**src/rtl/jtframe_sat_cnt.sv**
```systemverilog
// Up/down saturating counter: clr wins, inc and dec together cancel,
// inc holds at all-ones and dec holds at zero.
`timescale 1ns/1ps
module jtframe_sat_cnt #(
  parameter int W = 3
) (
  input  logic         rst,
  input  logic         clk,
  input  logic         inc,
  input  logic         dec,
  input  logic         clr,
  output logic [W-1:0] cnt,
  output logic         full
);

  assign full = &cnt;

  always_ff @(posedge clk or posedge rst) begin
    if (rst) begin
      cnt <= '0;
    end else if (clr) begin
      cnt <= '0;
    end else if (inc && !dec && !full) begin
      cnt <= cnt + 1'b1;
    end else if (dec && !inc && (cnt != '0)) begin
      cnt <= cnt - 1'b1;
    end
  end

endmodule

```
**src/rtl/jtframe_pulse_gen.sv**
```systemverilog
// Event-to-pulse transmitter: queues single-cycle requests and replays each
// as a PW-wide pulse followed by a GAP-wide inactive time, timed in cen ticks.
`timescale 1ns/1ps
module jtframe_pulse_gen #(
  parameter int PW  = 4,
  parameter int GAP = 4,
  parameter int QW  = 3,
  parameter int POL = 1
) (
  input  logic          rst,
  input  logic          clk,
  input  logic          cen,
  input  logic          req,
  input  logic          flush,
  output logic          pout,
  output logic          busy,
  output logic [QW-1:0] pending,
  output logic          ovf
);

  localparam int TMAX = (PW > GAP) ? PW : GAP;
  localparam int TW   = (TMAX > 1) ? $clog2(TMAX) : 1;
  localparam logic ACT = POL[0];
  localparam logic [TW-1:0] PW_LD  = TW'(PW - 1);
  localparam logic [TW-1:0] GAP_LD = TW'(GAP - 1);

  if (PW < 1 || PW > 255 || GAP < 1 || GAP > 255 || QW < 1) begin : g_bad_params
    $error("jtframe_pulse_gen: PW and GAP must be 1..255 and QW at least 1");
  end

  typedef enum logic [1:0] {
    ST_IDLE = 2'd0,
    ST_HIGH = 2'd1,
    ST_GAP  = 2'd2
  } state_t;

  state_t        state;
  logic [TW-1:0] timer;
  logic          full;
  logic          start;

  // A start consumes one queued event in the same cycle a new req may land.
  assign start = cen && (state == ST_IDLE) && (pending != '0);

  jtframe_sat_cnt #(.W(QW)) u_pending (
    .rst  (rst),
    .clk  (clk),
    .inc  (req),
    .dec  (start),
    .clr  (flush),
    .cnt  (pending),
    .full (full)
  );

  always_ff @(posedge clk or posedge rst) begin
    if (rst) begin
      ovf <= 1'b0;
    end else if (flush) begin
      ovf <= 1'b0;
    end else if (req && full && !start) begin
      ovf <= 1'b1;
    end
  end

  // Flush does not touch the FSM: a running pulse always finishes with its gap.
  always_ff @(posedge clk or posedge rst) begin
    if (rst) begin
      state <= ST_IDLE;
      timer <= '0;
      pout  <= ~ACT;
      busy  <= 1'b0;
    end else if (cen) begin
      case (state)
        ST_IDLE: begin
          if (pending != '0) begin
            state <= ST_HIGH;
            timer <= PW_LD;
            pout  <= ACT;
            busy  <= 1'b1;
          end
        end
        ST_HIGH: begin
          if (timer == '0) begin
            state <= ST_GAP;
            timer <= GAP_LD;
            pout  <= ~ACT;
          end else begin
            timer <= timer - 1'b1;
          end
        end
        ST_GAP: begin
          if (timer == '0) begin
            state <= ST_IDLE;
            busy  <= 1'b0;
          end else begin
            timer <= timer - 1'b1;
          end
        end
        default: begin
          state <= ST_IDLE;
          timer <= '0;
          pout  <= ~ACT;
          busy  <= 1'b0;
        end
      endcase
    end
  end

endmodule
```
**config.mk**
```make
export PLATFORM = asap7
export DESIGN_NAME = jtframe_pulse_gen
export DESIGN_NICKNAME = d
export VERILOG_FILES = /design/src/rtl/jtframe_sat_cnt.sv /design/src/rtl/jtframe_pulse_gen.sv
export SDC_FILE = /design/constraint.sdc
export NUM_CORES = 1
export LEC_CHECK = 0
export ABC_AREA = 1
export ABC_CLOCK_PERIOD_IN_PS = 420
export BUFFER_PORTS_ARGS = -buffer_cell BUFx2_ASAP7_75t_R
export CAP_MARGIN = 20
export CORE_MARGIN = 1
export CORE_UTILIZATION = 52
export CORNER = TC
export DETAILED_ROUTE_END_ITERATION = 12
export PLACE_DENSITY = 0.77
export SETUP_SLACK_MARGIN = 2.0
export SYNTH_ARGS = -nofsm -noshare
export SYNTH_HDL_FRONTEND = slang
export SYNTH_HIERARCHICAL = 1
export SYNTH_MINIMUM_KEEP_SIZE = 0
export SYNTH_SLANG_ARGS = --single-unit
```
**constraint.sdc**
```tcl
# times in ps, capacitances in fF
create_clock -name clk -period 420 [get_ports clk]
set_clock_uncertainty 20 [all_clocks]
set_input_delay 63 -clock clk [delete_from_list [all_inputs] [get_ports clk]]
set_output_delay 63 -clock clk [all_outputs]
set_load 5 [all_outputs]
```
Word-level counts from Yosys, hierarchy flattened
Cells that the tools add are included.
- flip-flop bits (word level): 10
- bits of input ports: 5
- output and inout port bits: 6
- logic and storage cells: 55
- add/subtract/negate cells: 3
- eq/ne operators: 6
- muxes and demuxes: 17
- bitwise operators: 2
- reduce and logical (&&, ||, !) cells: 21
- operators by type and width (kind ; number):
    $mux W2 ; 6
    $pmux W2 S3 ; 2
    $reduce_and A4 Y1 ; 3
    $mux W3 ; 3
    $logic_and A1 B1 Y1 ; 8
    $ne A2 B2 Y1 const B ; 3
    $pmux W1 S3 ; 2
    $reduce_and A3 Y1 ; 2
    $reduce_bool A3 Y1 ; 2
    $logic_not A2 Y1 ; 2
    $mux W1 ; 4
    $add A3 B1 Y3 const B ; 1
    $logic_not A1 Y1 ; 3
    $sub A3 B1 Y3 const B ; 1
    $eq A2 B1 Y1 const B ; 1
    $eq A2 B2 Y1 const B ; 1
    $ne A2 B1 Y1 const B ; 1
    $not A1 Y1 ; 2
    $reduce_bool A2 Y1 ; 1
    $sub A2 B1 Y2 const B ; 1

Logic depth before layout (Yosys ltp)
Gate-level depths: netlist of the first run.
- depth after elaboration: 8
- mapped depth: 14
- gate-level depth less buffers: 13

By module
The synthesis of the first run kept the hierarchy.
- modules (own cells, without submodules) (module ; times used ; cells an instance ; area each (um^2) ; seq. area each (um^2)):
    jtframe_pulse_gen ; 1 ; 60 ; 7.713 ; 2.654
    jtframe_sat_cnt ; 1 ; 39 ; 4.622 ; 1.137

Least setup slack after synthesis of the first run
No wires, ideal clock.
- kind: reg-to-reg
- from: register u_pending.cnt[1]
- to: register u_pending.cnt[1]
- library setup time: 27.7 ps
- data arrival time: 395.8 ps
- required time: 372.3 ps
- setup slack: -23.5 ps
- stages on the path, launching flop included: 14
- buffers on the path: 1
- clock period less this slack: 443.5 ps
- cell sequence: DFFASRHQNx1 -> INVx1 -> INVx1 -> AOI21x1 -> NAND2x1 -> INVx1 -> INVx2 -> NAND2x1 -> AO21x1 -> BUFx6f -> FAx1 -> NOR2x1 -> NAND2x1 -> OAI21x1
- word-level cells in the longest chain between the ends: 7
- elaborated cells between the ends (all ways): 15
- those cells by class: 2 x add/sub; 3 x mux; 10 x reduce/logical
- RTL lines (item ; line ; source):
    from (decl) ; jtframe_sat_cnt.sv:12 ; output logic [W-1:0] cnt,
    from (signal assigned) ; jtframe_sat_cnt.sv:24 ; cnt <= cnt + 1'b1;
    from (signal assigned) ; jtframe_sat_cnt.sv:26 ; cnt <= cnt - 1'b1;
    $reduce_bool A3 Y1 (*) ; jtframe_pulse_gen.sv:43 ; assign start = cen && (state == ST_IDLE) && (pending != '0);
    $logic_and A1 B1 Y1 (*) ; jtframe_pulse_gen.sv:43 ;
    via start ; jtframe_pulse_gen.sv:40 ; logic start;
    $logic_not A1 Y1 ; jtframe_sat_cnt.sv:23 ; end else if (inc && !dec && !full) begin
    $logic_and A1 B1 Y1 (2 in a row) ; jtframe_sat_cnt.sv:23 ;
    $mux W3 ; jtframe_sat_cnt.sv:23 ;
    $mux W3 ; jtframe_sat_cnt.sv:21 ; end else if (clr) begin
Mark *: on every way through the listed nets, which the timed path passes. The rest lies on a longest branch. The select of a mux whose other input is x is not followed.
A chain may end at the register's enable or synchronous reset.

Worst setup path in the final report of the first run
- from: register u_pending.cnt[2]
- to: register u_pending.cnt[1]
Same word-level chain as after synthesis.

==> summary.txt, run 1 <==
Drt
  • Post-route ant nets: 0
  • Routed Wire Length: about 190 um
  • DR iter-0 viols: 6
  • TritonRoute pass-1 iters: 3
  • Vias per cell: between 5 and 6
  • Vias: roughly 800
  • Remaining DRCs: 0
  • Wire per inst: ~1.2 um

Setup path
  • Worst r2r src: u_pending/cnt[2]
  • R2r endpoint: u_pending/cnt[1]
  • Crit. End Element: register
  • Crit Path Max Fanout: 8
  • CP Launch Type: register
  • Reg2reg setup slack: ~21 ps
  • Reg2Reg Depth: 12
  • Critical path arrival: 404 ps
  • WS Path Type: register to register
  • Worst EP required: around 430 ps

Synth
  • Seq/Total Area, Yosys: 30.7%
  • Top cells by area, synth: DFFASRHQNx1, OAI21x1, AOI21x1
  • Syn Area/Cell: between 0.1 and 0.15 sq um
  • Synth cell count leaders: INVx1, OAI21x1, AOI21x1, DFFASRHQNx1, NAND2x1
  • Synth Instances: 99
  • Post-Syn Area: 12.3 sq um
  • Most common cell in the netlist: INVx1
  • Adder-Cell Fraction of Synth Area: 3.78%
  • Synth warn: 33
  • Leading area contributor after synthesis: DFFASRHQNx1
  • Simple-gate share of the synthesized area: 27.0%
  • Xor and xnor area share after synthesis: under 10%
  • Synth async-reset ratio: 100%
  • Post-synth top area share: 30.7%
  • Post-synthesis compound-gate area fraction: between 20% and 30%
  • Seq cells post-synth: 10
  • Largest family of logic cells by synthesized area: simple AND/OR/NAND/NOR gates
  • Cell variety after synth: 21
  • Most used flip-flop cell after synthesis: DFFASRHQNx1

Clocking
  • CTS resizes: 0
  • Clock Path Buffers: 2
  • Hold_buf cts: 0
  • Clock latency on the worst-skew pair: a little over 40 ps
  • Clock root buffer: BUFx2
  • Clk sink count: 10
  • TritonCTS Buffers: 3
  • CTS tree: done
  • Htree depth: 1
  • Post-CTS setup buffers: 0
  • Clock-pin slew on the worst setup and hold paths: between 20 and 25 ps

STA
  • Slew headroom: 77.3%
  • Finish-stage setup viols: 0
  • Hold_ws: between 1 and 1.5 ps
  • Final hold vios: 0
  • Final period utilization: roughly 95%
  • F_max: 2510 MHz
  • RSZ-0062 raised after global routing: no
  • Setup TNS: 0 ps
  • Worst slew pin tran: ~73 ps
  • Period minus WS final: around 400 ps
  • Max-slew violation count: 0

Placement
  • IO buf count: 10
  • GPL Wtd Cong: approximately 0.51
  • Post-DP HPWL: 161 um

Power and ir drop
  • Comb power frac: approximately 64%
  • Sw frac: 51.6%
  • Clock share of power: a little over a tenth
  • Pleak: between 9 and 10 nW
  • Switch Pwr: between 0.1 and 0.15 mW
  • Seq pwr share: around 25%
  • Internal power: about 0.12 mW
  • Worst vdd ir: ~6200 uV
  • P per Cell Area: 16100 nW/um^2

Floorplanning
  • Total core area: between 20 and 25 sq um
  • Die Wd: 6.87 um
  • Die Span Y: roughly 6.9 um
  • I/O pins: 11
  • Effective utilization at floorplan: ~56%
  • Full die area: between 40 and 50 sq um
  • FP Rows: 17

Layout
  • Layout area overhead: 21.3%
  • Share of post-route cells with drive strength above 1: ~31%
  • Fill count: ~140
  • ANT cells: 0
  • Post-layout nets: 130

Outcome
  • Outcome: finished clean

GRT
  • Vias in the first global route: 778
  • All-Layer GR Usage: roughly 5.3%
  • GRT Residual Overflow: 0
  • Pin count of the biggest net entering global routing: 9
  • Global-route wire length before repair: between 300 and 400 um

Worst hold path
  • Hold WC Path Type: primary input to async pin

Flow run
  • Max cap viols: 0
sequential cells by signal (all words and copies together) (netlist names):
register / cells
u_pending/cnt: 3
state: 2
pout: 1
busy: 1
timer: 2
ovf: 1
worst max path at each step:
stage / startpoint / to / slack, ps
after CTS: u_pending/cnt[2] / u_pending/cnt[1] / 22
final: u_pending/cnt[2] / u_pending/cnt[1] / 21
after detailed placement: u_pending/cnt[2] / u_pending/cnt[1] / 20
after global routing: u_pending/cnt[2] / u_pending/cnt[1] / 3
after global placement: u_pending/cnt[2] / u_pending/cnt[1] / 29
after floorplan: u_pending/cnt[0] / u_pending/cnt[1] / 5
cell type report:
class                   count  area, sq um  area share [%]
tie cells                  10        0.437            2.92
flip-flops and latches     10         3.79            25.3
well taps                  34        0.991            6.63
repair buffers             13        0.991            6.63
inverters                  25         1.31            8.77
multi-input cells          61         7.04            47.1
clock buffers               4        0.394            2.63
critical path: stages, from the launching register on:
cell and delay (ps):
DFFASRHQNx1 88, INVx4 28, NOR2x1 16, AOI21x1 24, NAND2x1 16, INVx1 19, INVx2 13, NAND2x1 16
AO21x1 39, FAx1 61, NOR2x1 18, NAND2x1 13, OAI21x1 9
cells by family (layout without fill, tap and decap cells):
group,after synthesis,after routing
XOR/XNOR,1,1
flip-flops,10,10
other,2,10
adder cells (fa/ha/maj),3,3
AND/OR/NAND/NOR,30,30
buffers and inverters,26,42
AO/OA/AOI/OAI,27,27
through the flow:
stage                     power, mW  cell area [sq um]  setup slack [ps]  std cells  utilization [%]
after global placement        0.215               14.6              29.2        153             66.0
after detailed placement      0.216               14.6              19.6        153             66.0
final                         0.240               15.0              21.0        157             67.8
after floorplan               0.196               12.7              4.57        107                -
after CTS                     0.242               15.0              21.9        157             67.8
after global routing          0.250               15.0              2.98        157             67.8
power groups by stage:
stage / clock, mW / combinational [mW] / sequential, mW
after floorplan: 0 / 0.134 / 0.0620
after global placement: 0 / 0.154 / 0.0604
after detailed placement: 0 / 0.155 / 0.0608
after CTS: 0.0260 / 0.156 / 0.0601
after global routing: 0.0266 / 0.162 / 0.0609
final: 0.0257 / 0.155 / 0.0600
cell usage in the layout, fill, tap and decap left out:
master / Yosys / final
DFFASRHQNx1: 10 / 10
AOI21x1: 10 / 10
XOR2x2: 1 / 1
NAND3x1: 3 / 3
BUFx8: 0 / 1
AO21x1: 2 / 2
INVx4: 2 / 2
MAJx2: 2 / 2
TIEHIx1: 2 / 10
INVx2: 4 / 5
NOR2x1: 7 / 7
BUFx3: 0 / 3
BUFx2: 0 / 13
AND2x2: 2 / 2
NOR3x1: 1 / 1
OAI21x1: 15 / 15
INVx3: 1 / 2
NOR2x2: 2 / 2
FAx1: 1 / 1
NAND2x2: 3 / 3
AND2x4: 2 / 2
NAND2x1: 10 / 10
INVx1: 18 / 16
per-layer routing:
| layer | global-route usage, % | vias up | wire (um) |
|---|---|---|---|
| M7 | 0 | - | 0 |
| M6 | 0 | 0 | 0 |
| M5 | 2.54 | 0 | 7 |
| M4 | 2.06 | 8 | 9 |
| M3 | 10.0 | 20 | 92 |
| M2 | 11.5 | 446 | 79 |
| M1 | - | 337 | - |
Power figures use the tool's default switching activity.
==> run 2: changes to the inputs <==
--- a/config.mk
+++ b/config.mk
@@ -10,10 +10,10 @@
 export BUFFER_PORTS_ARGS = -buffer_cell BUFx2_ASAP7_75t_R
 export CAP_MARGIN = 20
 export CORE_MARGIN = 1
-export CORE_UTILIZATION = 52
+export CORE_UTILIZATION = 45
 export CORNER = TC
 export DETAILED_ROUTE_END_ITERATION = 12
-export PLACE_DENSITY = 0.77
+export PLACE_DENSITY = 0.68
 export SETUP_SLACK_MARGIN = 2.0
 export SYNTH_ARGS = -nofsm -noshare
 export SYNTH_HDL_FRONTEND = slang
==> run 2 against run 1 <==
  * Critical endpoint is now u_pending/cnt[2]
  * Die area is 11% higher
  * Highest routed layer unchanged
  * Routed wire length is 4.8% lower
  * Combinational power hardly changed
  * Critical path type unchanged
  * Maximum frequency is 7.4% higher
  * Setup slack better by 27 ps
  * Clock power is 38% lower
==> summary.txt, run 2 (synthesis results as in run 1) <==
Setup path
  • Crit-path max cell delay: approximately 84 ps
  • Crit path max-delay family: flip-flops
  • Worst path bufs/invs: 4
  • Crit Path Max Fanout: 8
  • Crit path depth: 13
  • Worst EP required: between 400 and 500 ps
  • Crit. End Element: register
  • WS Path Type: register to register
  • Critical path arrival: around 370 ps
  • Worst path slowest cell: DFFASRHQNx1
  • Reg2Reg Depth: 13
  • CP Launch Type: register
  • Cell mode on critical path: NAND2x1
  • Critical-path cell list: INVx4 -> NOR2x1 -> AOI21x1 -> NAND2x1 -> INVx1 -> INVx2 -> NAND2x1 -> AO21x1 -> FAx1 -> INVx1 -> NAND3x1 -> NAND2x1 -> OAI21x1

STA
  • Max-slew violation count: 0
  • Slew headroom: 78.7%
  • Final period utilization: around nine tenths
  • Post-route setup slack: just under 50 ps
  • Period minus WS final: 372 ps
  • Finish-stage setup viols: 0
  • Final hold vios: 0
  • RSZ-0062 raised after global routing: no
  • Setup TNS: 0 ps
  • F_max: ~2700 MHz
  • Hold_ws: roughly 4.9 ps
  • Worst slew pin tran: just under 70 ps

Floorplanning
  • Die Wd: 7.24 um
  • Total core area: about 27 sq um
  • Full die area: around 52 sq um
  • Effective utilization at floorplan: a little under half
  • Die Span Y: 7.24 um
  • FP Rows: 19
  • I/O pins: 11

Power and ir drop
  • Total power: around 0.23 mW
  • P per Cell Area: 15500 nW/um^2
  • Pleak: between 9 and 10 nW
  • Worst vdd ir: around 5300 uV

GRT
  • GRT Residual Overflow: 0
  • Global-route wire length before repair: roughly 320 um
  • Vias in the first global route: 803
  • Pin count of the biggest net entering global routing: 9
  • All-Layer GR Usage: just under 5%

Outcome
  • Outcome: finished clean

Clocking
  • CTS resizes: 0
  • Clock-pin slew on the worst setup and hold paths: around 18 ps
  • Clock Path Buffers: 2
  • Htree depth: 1
  • Clk sink count: 10
  • TritonCTS Buffers: 3
  • Post-CTS setup buffers: 0
  • Hold_buf cts: 0
  • CTS tree: done
  • Clock latency on the worst-skew pair: ~38 ps
  • Clock root buffer: BUFx2

Layout
  • Most frequent cells in the layout: INVx1, OAI21x1, BUFx2
  • Max reg flops: 3
  • Layout area overhead: 21.5%
  • ANT cells: 0
  • Fill count: approximately 140
  • Largest regs: u_pending/cnt: 3 flops, state: 2 flops, timer: 2 flops
  • Commonest non-fill, non-tap cell in the layout: INVx1
  • Post-layout nets: between 100 and 150
  • Footprint of the multi-input gates: 7.04 sq um
  • Register Area: about 3.8 sq um
  • Largest register by flop count: u_pending/cnt
  • Share of post-route cells with drive strength above 1: between 30% and 40%

Placement
  • GPL Wtd Cong: ~0.47
  • IO buf count: 10
  • Post-DP HPWL: 159 um
  • Placement Setup Slack: approximately 45 ps

Drt
  • TritonRoute pass-1 iters: 2
  • Vias: 800
  • Post-route ant nets: 0
  • Vias per cell: 4.97
  • Routed Wire Length: ~180 um
  • Wire per inst: about 1.1 um
  • DR iter-0 viols: 9
  • Remaining DRCs: 0

Worst hold path
  • Hold WC Path Type: primary input to async pin

Flow run
  • Max cap viols: 0
[run 2: cell count changes in the layout (fill, tap and decap cells not counted)]
cell   previous run  this run
BUFx3             3         4
BUFx8             1         0
[run 2: power breakdown]
| part | internal [mW] | total, mW | switching, mW |
|---|---|---|---|
| clock | 0.00735 | 0.0159 | 0.00856 |
| sequential | 0.0434 | 0.0598 | 0.0164 |
| combinational | 0.0587 | 0.156 | 0.0976 |
| total | 0.109 | 0.232 | 0.123 |
[run 2: path summary, 6_finish.rpt]
kind	to	startpoint	slack, ps
max	u_pending/cnt[2]	u_pending/cnt[2]	48
min	u_pending/cnt[0]	rst	5
max reg2reg	u_pending/cnt[2]	u_pending/cnt[2]	48
min reg2reg	busy	busy	37
max in group asynchronous	timer[0]	rst	350
min in group clk	ovf	flush	23
[run 2: metal layers]
metal / wire [um] / global-route usage (%) / share of wire (%) / up-vias
M7: 0 / 0 / 0 / -
M6: 0 / 0 / 0 / 0
M5: 4 / 1.83 / 2.2 / 0
M4: 10 / 1.38 / 5.6 / 10
M3: 89 / 9.75 / 50 / 20
M2: 75 / 11.0 / 42 / 432
M1: - / - / - / 338
[run 2: final cells by class]
type,count,area share (%)
sequential,10,25.3
multi-input combinational,61,47.0
tie,10,2.92
inverter,25,8.75
clock buffer,3,1.46
timing repair buffer,14,7.20
tap,38,7.39
[run 2: stage by stage]
step / util [%] / area (sq um) / std cells
CTS: 56.4 / 15.0 / 161
detailed placement: 55.5 / 14.8 / 158
floorplan: - / 12.7 / 107
finish: 56.4 / 15.0 / 161
global placement: 55.5 / 14.8 / 158
global route: 56.4 / 15.0 / 161
[run 2: worst reg2reg max path, delay by kind of cell (launching register included)]
kind            cells  stage delay, ps
simple gates        5              80
flops               1              84
fa+ha+maj           1              35
compound gates      3              63
buf+inv             4              74
==> run 3: changes to the inputs <==
--- a/config.mk
+++ b/config.mk
@@ -5,7 +5,6 @@
 export SDC_FILE = /design/constraint.sdc
 export NUM_CORES = 1
 export LEC_CHECK = 0
-export ABC_AREA = 1
 export ABC_CLOCK_PERIOD_IN_PS = 420
 export BUFFER_PORTS_ARGS = -buffer_cell BUFx2_ASAP7_75t_R
 export CAP_MARGIN = 20
@@ -13,7 +12,7 @@
 export CORE_UTILIZATION = 45
 export CORNER = TC
 export DETAILED_ROUTE_END_ITERATION = 12
-export PLACE_DENSITY = 0.68
+export PLACE_DENSITY = 0.69
 export SETUP_SLACK_MARGIN = 2.0
 export SYNTH_ARGS = -nofsm -noshare
 export SYNTH_HDL_FRONTEND = slang
==> run 3 against run 2 <==
  * Sequential share of layout area is 4.0 points higher
  * Power is 32% lower
  * Count of clock-buffer cells in the layout stayed put
  * Combinational power is 42% lower
  * Cell count is 14% lower
  * Register-to-register slack hardly changed
  * Maximum frequency hardly changed
==> summary.txt, run 3 <==
Outcome
  • Outcome: finished clean

GRT
  • All-Layer GR Usage: about 5.4%
  • GR Util M4: between 2 and 2.5%
  • Vias in the first global route: about 740
  • M3 usage: between 10% and 20%
  • Grt peak-use layer: M2
  • M2 Track Usage GR: 12.2%
  • Pin count of the biggest net entering global routing: 9
  • Global-route wire length before repair: between 300 and 400 um
  • GRT Residual Overflow: 0

STA
  • Setup TNS: 0 ps
  • Post-route setup slack: 48.5 ps
  • Final period utilization: 88.5%
  • F_max: ~2700 MHz
  • Worst slew pin tran: ~63 ps
  • Hold_ws: 3.30 ps
  • Slew headroom: roughly 80%
  • RSZ-0062 raised after global routing: no
  • Final hold vios: 0
  • Finish-stage setup viols: 0
  • Period minus WS final: approximately 370 ps
  • Max-slew violation count: 0

Clocking
  • CTS resizes: 0
  • Clock-pin slew on the worst setup and hold paths: 19 ps
  • Clock Path Buffers: 2
  • Clock root buffer: BUFx2
  • Post-CTS setup buffers: 0
  • TritonCTS Buffers: 3
  • Clk sink count: 10
  • Hold_buf cts: 0
  • Clock latency on the worst-skew pair: slightly below 40 ps
  • CTS tree: done
  • Htree depth: 1

Synth
  • Post-synthesis compound-gate area fraction: 24.8%
  • Synth Instances: 80
  • Seq/Total Area, Yosys: a little over a third
  • Top cells by area, synth: DFFASRHQNx1, INVx1, AND3x1
  • Post-synth top area share: between 30% and 40%
  • Most used flip-flop cell after synthesis: DFFASRHQNx1
  • Most common cell in the netlist: INVx1
  • Simple-gate share of the synthesized area: about a quarter
  • Adder-Cell Fraction of Synth Area: under 10%
  • Syn Area/Cell: around 0.13 sq um
  • Leading area contributor after synthesis: DFFASRHQNx1
  • Synth warn: 33
  • Synth cell count leaders: INVx1, DFFASRHQNx1, AND3x1
  • Cell variety after synth: 30
  • Largest family of logic cells by synthesized area: compound AO/OA/AOI/OAI gates
  • Seq cells post-synth: 10
  • Post-Syn Area: just over 10 sq um
  • Synth async-reset ratio: 100%
  • Xor and xnor area share after synthesis: 0%

Setup path
  • Worst EP required: around 420 ps
  • Reg2reg setup slack: 49 ps
  • WS Path Type: register to register
  • Cell mode on critical path: INVx1
  • Worst r2r src: u_pending/cnt[2]
  • Worst path slowest cell: DFFASRHQNx1
  • Crit path launch: u_pending/cnt[2]
  • Critical-path cell list: INVx1 -> OR3x2 -> NAND2x2 -> INVx4 -> OR3x1 -> FAx1 -> INVx1 -> OR4x1 -> AND3x1 -> AOI211x1
  • Crit. End Element: register
  • Critical path arrival: approximately 370 ps
  • Worst path bufs/invs: 3
  • Crit path max-delay family: simple AND/OR/NAND/NOR gates
  • R2r endpoint: u_pending/cnt[2]
  • Reg2Reg Depth: 10
  • Crit-path max cell delay: roughly 60 ps
  • CP Launch Type: register
  • Crit Path Max Fanout: 5

Placement
  • Placement Setup Slack: around 44 ps
  • Post-DP HPWL: roughly 150 um
  • IO buf count: 10
  • GPL Wtd Cong: 0.473

Floorplanning
  • Die Wd: roughly 7 um
  • Die Span Y: around 7 um
  • Total core area: 21.8 sq um
  • I/O pins: 11
  • Effective utilization at floorplan: about 48%
  • FP Rows: 17
  • Full die area: roughly 46 sq um

Layout
  • Largest regs: u_pending/cnt: 3 flops, state: 2 flops, timer: 2 flops
  • Most frequent cells in the layout: INVx1, BUFx2, DFFASRHQNx1, TIEHIx1, BUFx3
  • ANT cells: 0
  • Max reg flops: 3
  • Commonest non-fill, non-tap cell in the layout: INVx1
  • Layout area overhead: 24.9%
  • Share of post-route cells with drive strength above 1: between 30% and 40%
  • Largest register by flop count: u_pending/cnt
  • Post-layout nets: between 100 and 150
  • Fill count: around 110
  • Final core occ: a little under 60%

Drt
  • Vias per cell: about 5.4
  • DR iter-0 viols: 21
  • Routed Wire Length: about 180 um
  • Vias: 750
  • Remaining DRCs: 0
  • Post-route ant nets: 0
  • Wire per inst: 1.27 um
  • TritonRoute pass-1 iters: 3

Power and ir drop
  • Worst vdd ir: roughly 3500 uV
  • Pleak: ~8.5 nW
  • P per Cell Area: roughly 12000 nW/um^2

Flow run
  • Max cap viols: 0

Worst hold path
  • Hold WC Path Type: primary input to async pin
[run 3: changes by cell type in the layout (fill, tap and decap cells not counted), moves of 4 or more]
cell,previous run,this run
AND3x1,0,6
AOI21x1,10,2
NOR2x1,7,2
OR3x1,0,4
NAND2x1,10,4
OAI21x1,15,4
[run 3: cell type report]
cell class	count	area (sq um)	share of cell area, %
Tie cell	10	0.437	3.38
Timing Repair Buffer	17	1.34	10.4
Clock buffer	3	0.219	1.69
Tap cell	34	0.991	7.66
Inverter	19	0.904	6.98
Sequential cell	10	3.79	29.3
Multi-Input combinational cell	46	5.26	40.7
[run 3: per-layer routing]
metal / routed length [um] / part of all wire, %
M4: 15 / 8.5
M5: 5 / 2.8
M2: 66 / 37
M6: 0 / 0
M7: 0 / 0
M3: 90 / 51
[run 3: cells by family after synthesis]
| group | after synthesis |
|---|---|
| adders and majority gates | 1 |
| AOI/OAI and AO/OA | 20 |
| and+or+nand+nor | 25 |
| other | 2 |
| buffers and inverters | 22 |
| DFF | 10 |
[run 3: worst reg2reg max path: cells and delay by family (launching register included)]
| kind | cells | stage delay (ps) |
|---|---|---|
| flip-flops | 1 | 61 |
| buffers and inverters | 3 | 50 |
| adder cells (fa/ha/maj) | 1 | 38 |
| AND/OR/NAND/NOR | 5 | 172 |
| AO/OA/AOI/OAI | 1 | 14 |
[run 3: metrics by stage]
| stage | total power [mW] | instance area (sq um) | instances |
|---|---|---|---|
| after floorplan | 0.126 | 10.7 | 88 |
| after global placement | 0.141 | 12.7 | 136 |
| after detailed placement | 0.143 | 12.7 | 136 |
| after CTS | 0.159 | 12.9 | 139 |
| after global routing | 0.165 | 12.9 | 139 |
| final | 0.158 | 12.9 | 139 |
[run 3: report_power, final]
group	switching, mW	internal, mW	leakage, nW
clock	0.00909	0.00736	0.205
sequential	0.0112	0.0399	1.67
combinational	0.0513	0.0396	6.59
[run 3: worst max-delay path by stage]
stage	cells after the start	end
after floorplan	11	u_pending/cnt[2]
after global placement	10	u_pending/cnt[2]
after detailed placement	10	u_pending/cnt[2]
after CTS	10	u_pending/cnt[2]
after global routing	10	u_pending/cnt[2]
final	10	u_pending/cnt[2]
